### src/rtl/trig_enc_pkg.sv
// Shared types and helpers for the beam trigger encoder.
// Optional feature macro used by the top: TRIG_DROP_COUNT_EN (saturating drop counter).
package trig_enc_pkg;

  // Capture FSM states
  typedef enum logic [0:0] {
    ST_IDLE    = 1'b0,
    ST_HOLDOFF = 1'b1
  } trig_state_t;

  // Saturation value of the dropped-capture counter
  localparam logic [15:0] DROP_SAT = 16'hFFFF;

  // Width of one trigger record: {timestamp, beam bits}
  function automatic int rec_width(input int ts_bits, input int nbeams);
    return ts_bits + nbeams;
  endfunction

endpackage

### src/rtl/trig_enc_fifo.sv
// Synchronous first-word-fall-through FIFO for trigger records.
// Head entry is presented combinationally whenever count is non-zero.
module trig_enc_fifo #(
  parameter int WIDTH = 18,
  parameter int DEPTH = 16
) (
  input  logic                     clk,
  input  logic                     rst,
  input  logic                     push,
  input  logic [WIDTH-1:0]         din,
  input  logic                     pop,
  output logic [WIDTH-1:0]         dout,
  output logic                     valid,
  output logic [$clog2(DEPTH):0]   count
);

  localparam int AW = $clog2(DEPTH);
  localparam int CW = AW + 1;
  localparam logic [CW-1:0] FULL_CNT = CW'(DEPTH);

  logic [WIDTH-1:0] mem [DEPTH];
  logic [AW-1:0]    wr_ptr;
  logic [AW-1:0]    rd_ptr;
  logic             push_ok;
  logic             pop_ok;

  // Fullness is judged on the pre-pop count, so a same-cycle pop never frees room
  assign push_ok = push && (count < FULL_CNT);
  assign pop_ok  = pop && (count != '0);
  assign valid   = (count != '0);
  assign dout    = mem[rd_ptr];

  // Storage array, no reset needed
  always_ff @(posedge clk) begin
    if (push_ok) begin
      mem[wr_ptr] <= din;
    end
  end

  // Pointers wrap naturally because DEPTH is a power of two
  always_ff @(posedge clk) begin
    if (rst) begin
      wr_ptr <= '0;
      rd_ptr <= '0;
      count  <= '0;
    end else begin
      if (push_ok) wr_ptr <= wr_ptr + 1'b1;
      if (pop_ok)  rd_ptr <= rd_ptr + 1'b1;
      case ({push_ok, pop_ok})
        2'b10:   count <= count + 1'b1;
        2'b01:   count <= count - 1'b1;
        default: count <= count;
      endcase
    end
  end

endmodule

### src/rtl/trig_beam_encoder.sv
// Beam trigger encoder: timestamps qualified beam triggers, applies a
// programmable dead-time after each capture and queues {ts, beams} records.
// Macro TRIG_DROP_COUNT_EN enables the saturating dropped-capture counter;
// without it drop_count_o is tied to zero.
//
// state      | meaning
// -----------+----------------------------------------------
// ST_IDLE    | armed, capture on any qualified beam when enabled
// ST_HOLDOFF | dead-time, triggers ignored until counter hits 1
module trig_beam_encoder
  import trig_enc_pkg::*;
#(
  parameter int NBEAMS     = 2,
  parameter int TS_BITS    = 16,
  parameter int FIFO_DEPTH = 16
) (
  input  logic                                  ifclk_i,
  input  logic                                  rst_i,
  input  logic [NBEAMS-1:0]                     trig_i,
  input  logic [NBEAMS-1:0]                     mask_i,
  input  logic                                  enable_i,
  input  logic [7:0]                            holdoff_i,
  output logic [rec_width(TS_BITS, NBEAMS)-1:0] trig_dat_o,
  output logic                                  trig_valid_o,
  input  logic                                  trig_ready_i,
  output logic [$clog2(FIFO_DEPTH):0]           fifo_count_o,
  output logic                                  overflow_o,
  output logic [15:0]                           drop_count_o
);

  localparam int REC_W = rec_width(TS_BITS, NBEAMS);
  localparam int CW    = $clog2(FIFO_DEPTH) + 1;
  localparam logic [CW-1:0] FULL_CNT = CW'(FIFO_DEPTH);

  logic [TS_BITS-1:0] ts;
  logic [TS_BITS-1:0] ts_s;
  logic [NBEAMS-1:0]  q_s;
  trig_state_t        state;
  logic [7:0]         hold_cnt;
  logic               capture;
  logic               full;
  logic               push;
  logic               pop;

  // Free-running timestamp
  always_ff @(posedge ifclk_i) begin
    if (rst_i) ts <= '0;
    else       ts <= ts + 1'b1;
  end

  // Sample qualified beams together with the timestamp of the same cycle
  always_ff @(posedge ifclk_i) begin
    if (rst_i) begin
      q_s  <= '0;
      ts_s <= '0;
    end else begin
      q_s  <= trig_i & ~mask_i;
      ts_s <= ts;
    end
  end

  assign capture = (state == ST_IDLE) && enable_i && (q_s != '0);
  assign full    = (fifo_count_o == FULL_CNT);
  assign push    = capture && !full;
  assign pop     = trig_valid_o && trig_ready_i;

  // Capture FSM with holdoff counter and sticky overflow flag
  always_ff @(posedge ifclk_i) begin
    if (rst_i) begin
      state      <= ST_IDLE;
      hold_cnt   <= '0;
      overflow_o <= 1'b0;
    end else begin
      if (capture && full) overflow_o <= 1'b1;
      case (state)
        ST_IDLE: begin
          if (capture && (holdoff_i != 8'd0)) begin
            hold_cnt <= holdoff_i;
            state    <= ST_HOLDOFF;
          end
        end
        ST_HOLDOFF: begin
          if (hold_cnt <= 8'd1) begin
            hold_cnt <= '0;
            state    <= ST_IDLE;
          end else begin
            hold_cnt <= hold_cnt - 8'd1;
          end
        end
        default: state <= ST_IDLE;
      endcase
    end
  end

`ifdef TRIG_DROP_COUNT_EN
  logic [15:0] drop_cnt;

  // Count captures lost to a full FIFO, holding at the maximum
  always_ff @(posedge ifclk_i) begin
    if (rst_i) begin
      drop_cnt <= '0;
    end else if (capture && full && (drop_cnt != DROP_SAT)) begin
      drop_cnt <= drop_cnt + 16'd1;
    end
  end

  assign drop_count_o = drop_cnt;
`else
  assign drop_count_o = '0;
`endif

  trig_enc_fifo #(
    .WIDTH (REC_W),
    .DEPTH (FIFO_DEPTH)
  ) u_fifo (
    .clk   (ifclk_i),
    .rst   (rst_i),
    .push  (push),
    .din   ({ts_s, q_s}),
    .pop   (pop),
    .dout  (trig_dat_o),
    .valid (trig_valid_o),
    .count (fifo_count_o)
  );

endmodule

### config.mk
export PLATFORM = ihp-sg13g2
export DESIGN_NAME = trig_beam_encoder
export DESIGN_NICKNAME = d
export VERILOG_FILES = /design/src/rtl/trig_enc_pkg.sv /design/src/rtl/trig_enc_fifo.sv /design/src/rtl/trig_beam_encoder.sv
export SDC_FILE = /design/constraint.sdc
export NUM_CORES = 1
export LEC_CHECK = 0
export BUFFER_PORTS_ARGS = -buffer_cell sg13g2_buf_2
export CORE_ASPECT_RATIO = 1.1
export CORE_MARGIN = 20
export CORE_UTILIZATION = 25
export CTS_BUF_LIST = sg13g2_buf_16
export DETAILED_ROUTE_END_ITERATION = 8
export PLACE_DENSITY = 0.43
export SYNTH_ARGS = -nofsm -noshare
export SYNTH_HDL_FRONTEND = slang
export SYNTH_SLANG_ARGS = --single-unit
### constraint.sdc
create_clock -name ifclk_i -period 3.6 [get_ports ifclk_i]
set_clock_uncertainty 0.15 [all_clocks]
set_input_delay 0.54 -clock ifclk_i [delete_from_list [all_inputs] [get_ports ifclk_i]]
set_output_delay 0.54 -clock ifclk_i [all_outputs]
set_load 0.05 [all_outputs]
==> impl_metrics.csv, run 1 <==
group,metric,value,unit
outcome,status,"finished clean",
global_route,grt_pass1_vias,10200,
final_layout,area_growth,18.4,%
final_layout,multiInputGateArea,10700,sq um
global_route,antenna_found_initial,0,
floorplanning,io_pins,57,
floorplanning,die_area,145000,sq um
final_layout,seqCellArea,17100,sq um
sta,slew_headroom,71.8,%
logic_synthesis,synth_compound_area_share,1.85,%
worst_setup_path,crit_type,"reg -> out",
pwr,ir_worst_vdd,0.00392,V
final_layout,stdcell_count,1545,
sta,drv_fanout,0,
worst_setup_path,critPathCapture,"trig_dat_o[5]",
logic_synthesis,synth_comb_area_leader,"multiplexers",
clock_tree,cts_root_buffer,"buf_16",
clock_tree,cts_tree,"done",
global_route,grt_use_total,4.92,%
logic_synthesis,syn-cell-area,29000,sq um
route,drt_pass1_iterations,4,
final_layout,drive_gt1_share,7.25,%
logic_synthesis,synth_warnings,1,
clock_tree,post_cts_resize_count,0,
route,ant_nets,0,
placed_design,gp_congestion,0.485,
sta,fmax,370,MHz
worst_setup_path,r2r-end,"u_fifo.mem[7][4]",
route,finalWirelength,54.1,mm
sta,finalSetupViolations,0,
placed_design,dp_hpwl,39.9,mm
sta,drv_slew,0,
final_layout,nets,1558,
route,drt_iter0_drc,252,
logic_synthesis,ys.flop_type,"dfrbpq_1",
clock_tree,clockBufferDepth,3,
logic_synthesis,synth_mux_area_share,28.7,%
pwr,power.density,281,nW/um^2
floorplanning,taps,0,
worst_setup_path,reg2reg_depth,6,
pwr,p_leak,5180,nW
sta,hold_viol,0,
clock_tree,clock_sinks,349,
pwr,power,9.64,mW
logic_synthesis,avgSynthCellArea,26.5,sq um
floorplanning,row_count,93,
clock_tree,clk_pin_slew,30,ps
global_route,grt_start_max_net_pins,9,
clock_tree,cts_setup_buffers,0,
sta,min_period_over_period,75.1,%
route,via_count,9008,
final_layout,layout_common_cells,"dfrbpq_1 (349), tiehi (349), mux2_1 (270)",
hold_path,hold_class,"reg -> reg",
worst_setup_path,critPathCaptureType,"output port",
worst_setup_path,critPathArrivalTime,2010,ps
logic_synthesis,synth_cell_types,34,
logic_synthesis,ys_ff_latch,349,
placed_design,dpl.cell_count,1487,
worst_setup_path,crit_path_max_fanout,8,
floorplanning,die_width,365,um
worst_setup_path,rrSetupSlack,1410,ps
sta,rsz0062_at_grt,"false",
worst_setup_path,rr_startpoint,"q_s[1]",
sta,fin_tns_setup,0,ps
floorplanning,die_h,397,um
worst_setup_path,cp.required,2910,ps
placed_design,io_buffers,40,
clock_tree,insertion_delay,280,ps
final_layout,diodes,0,
hold_path,worstHoldStart,"u_fifo.mem[13][0]",
floorplanning,start_util,25.4,%
clock_tree,cts-htree-levels,3,
global_route,grt_pass1_wl,79.7,mm
logic_synthesis,synthSimpleGateAreaFrac,5.10,%
final_layout,fill_cells,7277,
logic_synthesis,synthCells,1096,
global_route,grt-ovfl-total,0,
logic_synthesis,synth_xor_area_share,1.15,%
run,maxCapViolCount,0,
route,drc_errors,0,
placed_design,post_dp_cell_area,31800,sq um
clock_tree,holdBufCountCts,0,
route,wire_per_inst,35.0,um
worst_setup_path,startpoint_type,"flop",
final_layout,post-route-cell-area,34300,sq um
floorplanning,coreArea,114000,sq um
sta,timing.final.crit_period,2700,ps
route,vias_per_cell,5.83,
logic_synthesis,ys_seq_area_share,58.9,%
sta,worst_slew_pin_slew,708,ps
clock_tree,numCtsBuffers,53,
worst max-delay path: stages (launching register included):
cell	delay, ps
dfrbpq_1	320
buf_2	260
buf_1	390
mux4_1	350
mux4_1	230
buf_2	160
layer usage:
| layer | vias up | track usage [%] | wire, um |
|---|---|---|---|
| Metal5 | - | 0 | 0 |
| Metal4 | 0 | 0 | 180 |
| Metal3 | 28 | 8.73 | 26000 |
| Metal2 | 4125 | 11.1 | 27900 |
| Metal1 | 4855 | - | - |
where the power goes:
group,switching (mW),internal (mW),total (mW)
Sequential,0.0514,5.33,5.38
Clock,1.19,2.30,3.50
Combinational,0.365,0.388,0.753
cells by family (layout without fill, tap and decap cells):
group	after synthesis	after routing
mux	360	360
other cells	2	365
simple gates	164	164
flops	349	349
compound gates	56	56
xor+xnor	23	23
buf+inv	142	228
sequential cells by signal (all words and copies together) (netlist names), 2 cells and up, named ones only:
name and count:
q_s 2, u_fifo.mem 288, u_fifo.rd_ptr 4, hold_cnt 8
ts 16, u_fifo.wr_ptr 4, ts_s 16, u_fifo.count 5
per-stage QoR:
stage               util, %  hold WS, ps  setup slack, ps
CTS                    30.1          133              773
global placement       27.8          123             1120
detailed placement     27.8          127             1120
finish                 30.1          132              895
floorplan                 -          112             1670
global route           30.1          149              700
worst min-delay path by stage:
stage	end	slack [ps]	cells after the start
2_1_floorplan	u_fifo.mem[14][1]	110	2
3_3_place_gp	u_fifo.mem[0][0]	120	2
3_5_place_dp	u_fifo.mem[13][0]	130	2
4_1_cts	u_fifo.mem[0][1]	130	2
5_1_grt	u_fifo.mem[0][0]	150	2
6_report	u_fifo.mem[13][0]	130	2
layout make-up:
type	count	share of cell area, %
inverters	11	0.174
repair buffers	159	3.68
tie cells	365	7.71
flip-flops and latches	349	49.8
clock inverters	1	0.0317
multi-input cells	603	31.1
clock buffers	57	7.53
synthesized netlist by cell type, types with 13 or more instances:
cell type / n / area [sq um]
a21oi_1: 18 / 163
buf_1: 85 / 617
buf_2: 34 / 308
dfrbpq_1: 349 / 17100
mux2_1: 270 / 4900
mux4_1: 90 / 3430
nand2_1: 39 / 283
nand3_1: 17 / 154
nor2_1: 37 / 269
nor2b_1: 19 / 172
o21ai_1: 28 / 254
xor2_1: 13 / 189
Power figures use the tool's default switching activity.
==> run 2, diff against run 1 <==
PLACE_DENSITY = 0.44   (was 0.43)
clock period = 2.4 ns   (was 3.6 ns; I/O delays follow)
==> run 2 against run 1 <==
Against the previous run:
- critical path depth stayed put
- via count up 0.79%
- clock-buffer cell count stayed put
- combinational power rose by 51%
- die area stayed put
- final cell count up 0.97%
- sequential share of layout area decreased by 0.32 points
- core utilization rose by 0.19 points
- setup slack got worse by 740 ps
- total power rose by 50%
- flip-flop and latch count stayed put
==> impl_metrics.csv, run 2 (same netlist as run 1, synthesis figures left out) <==
group,metric,value,unit
worst_setup_path,crit_type,"reg -> out",
worst_setup_path,crit_path_cell_trace,"buf_4 -> buf_2 -> mux4_1 -> mux4_1 -> buf_2",
clock_tree,cts-htree-levels,3,
sta,timing.final.crit_period,2240,ps
sta,min_period_over_period,93.4,%
floorplanning,die_h,397,um
final_layout,drive_gt1_share,8.85,%
global_route,grt_start_max_net_pins,9,
clock_tree,clock_sinks,349,
floorplanning,taps,0,
placed_design,post-place-ws,339,ps
final_layout,layout_common_cells,"dfrbpq_1 (349), tiehi (349), mux2_1 (270)",
global_route,grt_use_total,4.93,%
final_layout,regMostFlops,"u_fifo.mem",
pwr,power.density,419,nW/um^2
sta,slew_headroom,79.8,%
global_route,grt-ovfl-total,0,
clock_tree,numCtsBuffers,53,
clock_tree,clockBufferDepth,3,
worst_setup_path,cp.required,1890,ps
worst_setup_path,startpoint_type,"flop",
sta,worst_slew_pin_slew,506,ps
final_layout,diodes,0,
route,via_count,9079,
clock_tree,cts_root_buffer,"buf_16",
route,wire_per_inst,35.0,um
route,drt_pass1_iterations,4,
route,drt_iter0_drc,243,
worst_setup_path,critPathMaxStageDelay,320,ps
clock_tree,clk_pin_slew,20,ps
run,maxCapViolCount,0,
floorplanning,die_area,145000,sq um
final_layout,area_growth,19.2,%
global_route,grt_pass1_wl,80.1,mm
worst_setup_path,critPathCaptureType,"output port",
floorplanning,coreArea,114000,sq um
final_layout,nets,1573,
hold_path,hold_class,"in -> reg",
final_layout,top_regs,"u_fifo.mem: 288 flops, ts: 16 flops, ts_s: 16 flops",
route,ant_nets,0,
final_layout,largest_register_ffs,288,
outcome,status,"finished clean",
placed_design,dp_hpwl,40.1,mm
placed_design,io_buffers,40,
global_route,grt_pass1_vias,10200,
worst_setup_path,crit_family,"buffers and inverters",
route,finalWirelength,54.6,mm
clock_tree,post_cts_resize_count,0,
floorplanning,row_count,93,
sta,finalSetupViolations,0,
sta,hold_viol,0,
sta,rsz0062_at_grt,"false",
floorplanning,start_util,25.4,%
placed_design,gp_congestion,0.493,
clock_tree,holdBufCountCts,0,
floorplanning,die_width,365,um
route,vias_per_cell,5.82,
sta,fmax,446,MHz
clock_tree,cts_tree,"done",
route,drc_errors,0,
clock_tree,cts_setup_buffers,0,
clock_tree,insertion_delay,290,ps
global_route,antenna_found_initial,0,
sta,fin_tns_setup,0,ps
pwr,p_leak,5160,nW
worst_setup_path,slowest_stage,"dfrbpq_1",
worst_setup_path,path_buf_inv,3,
worst_setup_path,critPathArrivalTime,1730,ps
sta,drv_slew,0,
pwr,ir_worst_vdd,0.00408,V
floorplanning,io_pins,57,
sta,postLayoutSetupSlackWorst,158,ps
worst_setup_path,crit_path_max_fanout,8,
sta,drv_fanout,0,
run 2: cell types whose count changed in the layout (fill, tap and decap cells not counted):
| cell | before | now |
|---|---|---|
| buf_2 | 48 | 67 |
| buf_1 | 109 | 98 |
| buf_4 | 1 | 5 |
| buf_8 | 1 | 4 |
run 2: metrics by stage:
step	hold WS, ps	utilization (%)	total power, mW	instances	cell area [sq um]
floorplan	112	-	9.01	1459	31600
global placement	123	28.0	9.29	1502	32000
detailed placement	128	28.0	9.29	1502	32000
CTS	19.6	30.3	14.6	1560	34600
global route	29.0	30.3	14.9	1560	34600
finish	60.4	30.3	14.5	1560	34600
run 2: area by class of cell:
cell class                      instances  area, sq um
Timing Repair Buffer                  174         1490
Clock buffer                           57         2590
Inverter                               11         59.9
Fill cell                            7298        79500
Sequential cell                       349        17100
Tie cell                              365         2650
Clock inverter                          1         10.9
Multi-Input combinational cell        603        10700
run 2: per-layer routing:
metal   vias to the layer above  wire, um  GRT usage, %
Metal1                     4891         -             -
Metal2                     4137     27300          11.0
Metal3                       51     26900          8.86
Metal4                        0       381        0.0490
Metal5                        -         0             0
run 2: where the power goes:
group	switching, mW	total, mW	internal (mW)
Clock	1.82	5.28	3.46
Combinational	0.543	1.14	0.593
Sequential	0.0816	8.08	8.00
Total	2.44	14.5	12.0
run 2: worst register-to-register path: cells and delay by family, from the launching register on:
kind / cells / stage delay [ps]
AND/OR/NAND/NOR: 4 / 1000
flip-flops: 1 / 310
buffers and inverters: 1 / 230
multiplexers: 1 / 150
run 2: worst paths after layout:
check,slack [ps],depth (start not counted),start,end
worst max-delay path,160,5,flop,trig_dat_o[8]
worst min-delay path,60,2,mask_i[0],q_s[0]
worst max register to register,420,6,q_s[0],u_fifo.mem[12][12]
worst min register to register,130,2,u_fifo.mem[4][0],u_fifo.mem[4][0]
==> run 3, diff against run 2 <==
--- a/config.mk
+++ b/config.mk
@@ -12,5 +12,5 @@
 export CTS_BUF_LIST = sg13g2_buf_16
 export DETAILED_ROUTE_END_ITERATION = 8
-export PLACE_DENSITY = 0.44
+export GPL_TIMING_DRIVEN = 0
 export SYNTH_ARGS = -nofsm -noshare
 export SYNTH_HDL_FRONTEND = slang
==> constraint.sdc (replaced) <==
create_clock -name ifclk_i -period 2.4 [get_ports ifclk_i]
set_clock_uncertainty 0.15 [all_clocks]
set_input_delay 0.48 -clock ifclk_i [delete_from_list [all_inputs] [get_ports ifclk_i]]
set_output_delay 0.48 -clock ifclk_i [all_outputs]
set_load 0.05 [all_outputs]
==> run 3 against run 2 <==
Against the previous run:
- flip-flop and latch count did not move
- sequential share of layout area fell by 1.2 points
- setup slack got worse by 40 ps
- first-iteration DRC count rose by 100%
- final cell count rose by 4.9%
- non-clock buffer count rose by 76
- clock power fell by 1%
- total power rose by 0.64%
- die area did not move
- register-to-register slack got worse by 300 ps
- critical endpoint is now trig_dat_o[4]
- highest routed layer unchanged
==> impl_metrics.csv, run 3 (same netlist as run 1, synthesis figures left out) <==
group,metric,value,unit
placed_design,gp_congestion,0.498,
global_route,grt_use_total,5.39,%
placed_design,dp_hpwl,46.3,mm
sta,drv_slew,0,
final_layout,drive_gt1_share,10.8,%
sta,drv_fanout,0,
worst_setup_path,cp.required,1770,ps
final_layout,area_growth,22.2,%
global_route,grt_pass1_vias,10600,
floorplanning,die_h,397,um
worst_setup_path,crit_path_max_fanout,8,
worst_setup_path,critPathArrivalTime,1650,ps
floorplanning,coreArea,114000,sq um
run,maxCapViolCount,0,
clock_tree,clock_sinks,349,
sta,timing.final.crit_period,2280,ps
hold_path,worstHoldStart,"u_fifo.mem[2][1]",
worst_setup_path,crit_type,"reg -> out",
sta,slew_headroom,81.9,%
route,vias_per_cell,5.96,
floorplanning,die_width,365,um
global_route,antenna_found_initial,0,
clock_tree,holdBufCountCts,0,
floorplanning,die_area,145000,sq um
clock_tree,numCtsBuffers,53,
sta,worst_slew_pin_slew,454,ps
sta,min_period_over_period,95.1,%
final_layout,top_regs,"u_fifo.mem: 288 flops, ts: 16 flops, ts_s: 16 flops",
outcome,status,"finished clean",
worst_setup_path,startpoint_type,"flop",
route,finalWirelength,60.3,mm
sta,hold_viol,0,
worst_setup_path,r2r-end,"u_fifo.mem[15][12]",
hold_path,hold_end,"u_fifo.mem[2][1]",
sta,rsz0062_at_grt,"false",
worst_setup_path,critPathCaptureType,"output port",
global_route,grt_pass1_wl,87.2,mm
global_route,grt_start_max_net_pins,9,
worst_setup_path,reg2reg_depth,11,
final_layout,largest_register_ffs,288,
route,via_count,9757,
final_layout,diodes,0,
clock_tree,cts-htree-levels,3,
hold_path,hold_depth,2,
clock_tree,cts_setup_buffers,0,
floorplanning,row_count,93,
final_layout,regMostFlops,"u_fifo.mem",
sta,fmax,438,MHz
route,drc_errors,0,
pwr,p_leak,5140,nW
final_layout,nets,1649,
route,drt_iter0_drc,487,
sta,postLayoutSetupSlackWorst,118,ps
clock_tree,cts_root_buffer,"buf_16",
floorplanning,taps,0,
pwr,ir_worst_vdd,0.00408,V
sta,hold_slack,135,ps
final_layout,layout_common_cells,"dfrbpq_1 (349), tiehi (349), mux2_1 (270)",
sta,fin_tns_setup,0,ps
pwr,power.density,411,nW/um^2
clock_tree,clockBufferDepth,3,
route,drt_pass1_iterations,5,
floorplanning,start_util,25.4,%
clock_tree,clk_pin_slew,20,ps
route,wire_per_inst,36.9,um
sta,finalSetupViolations,0,
clock_tree,insertion_delay,270,ps
hold_path,hold_class,"reg -> reg",
global_route,grt-ovfl-total,0,
route,ant_nets,0,
floorplanning,io_pins,57,
placed_design,io_buffers,39,
placed_design,post-place-ws,-364,ps
worst_setup_path,rr_startpoint,"q_s[0]",
worst_setup_path,rrSetupSlack,120,ps
clock_tree,cts_tree,"done",
==> run 3: cell types whose count changed in the layout (fill, tap and decap cells not counted), sizes merged <==
| cell | before | now |
|---|---|---|
| buf | 231 | 307 |
==> run 3: routing by layer <==
layer	vias to the layer above	global-route usage (%)	wire, um
Metal4	0	0	1020
Metal1	5047	-	-
Metal2	4577	13.1	32000
Metal3	133	8.87	27300
Metal5	-	0	0
==> run 3: how the worst max path moves through the flow <==
stage | start | endpoint | cells after the start
detailed placement | flop | trig_dat_o[13] | 6
global route | flop | trig_dat_o[12] | 7
finish | flop | trig_dat_o[4] | 7
global placement | flop | trig_dat_o[7] | 5
floorplan | flop | trig_dat_o[12] | 4
CTS | flop | trig_dat_o[1] | 7
==> run 3: area by class of cell <==
| cell class | instances | area (sq um) |
|---|---|---|
| Clock inverter | 1 | 10.9 |
| Clock buffer | 57 | 2590 |
| Timing Repair Buffer | 119 | 1190 |
| Sequential cell | 349 | 17100 |
| Buffer | 131 | 1190 |
| Tie cell | 365 | 2650 |
| Inverter | 11 | 59.9 |
| Fill cell | 7179 | 78600 |
| Multi-Input combinational cell | 603 | 10700 |
==> run 3: critical path, stage by stage (launching register included) <==
cell and delay, ps:
dfrbpq_1 170, buf_1 140, buf_8 130, buf_4 140, buf_8 130, mux4_1 240
mux4_1 280, buf_4 140
==> run 3: per-stage QoR <==
stage | total power, mW | area (sq um) | utilization, % | std cells
2_1_floorplan | 9.01 | 31600 | - | 1459
3_3_place_gp | 9.33 | 32000 | 28.1 | 1498
3_5_place_dp | 9.38 | 32600 | 28.6 | 1578
4_1_cts | 14.6 | 35400 | 31.0 | 1636
5_1_grt | 14.9 | 35500 | 31.1 | 1636
6_report | 14.6 | 35500 | 31.1 | 1636
==> run 3: where the power goes <==
group,internal [mW],switching [mW],total (mW)
sequential,8.00,0.0389,8.03
clock,3.45,1.75,5.21
combinational,0.642,0.697,1.34
==> run 3: repair_timing <==
item | in CTS | in global routing
pin swaps | 0 | 0
resized for setup | 58 | 9
setup endpoints to repair | 18 | 15
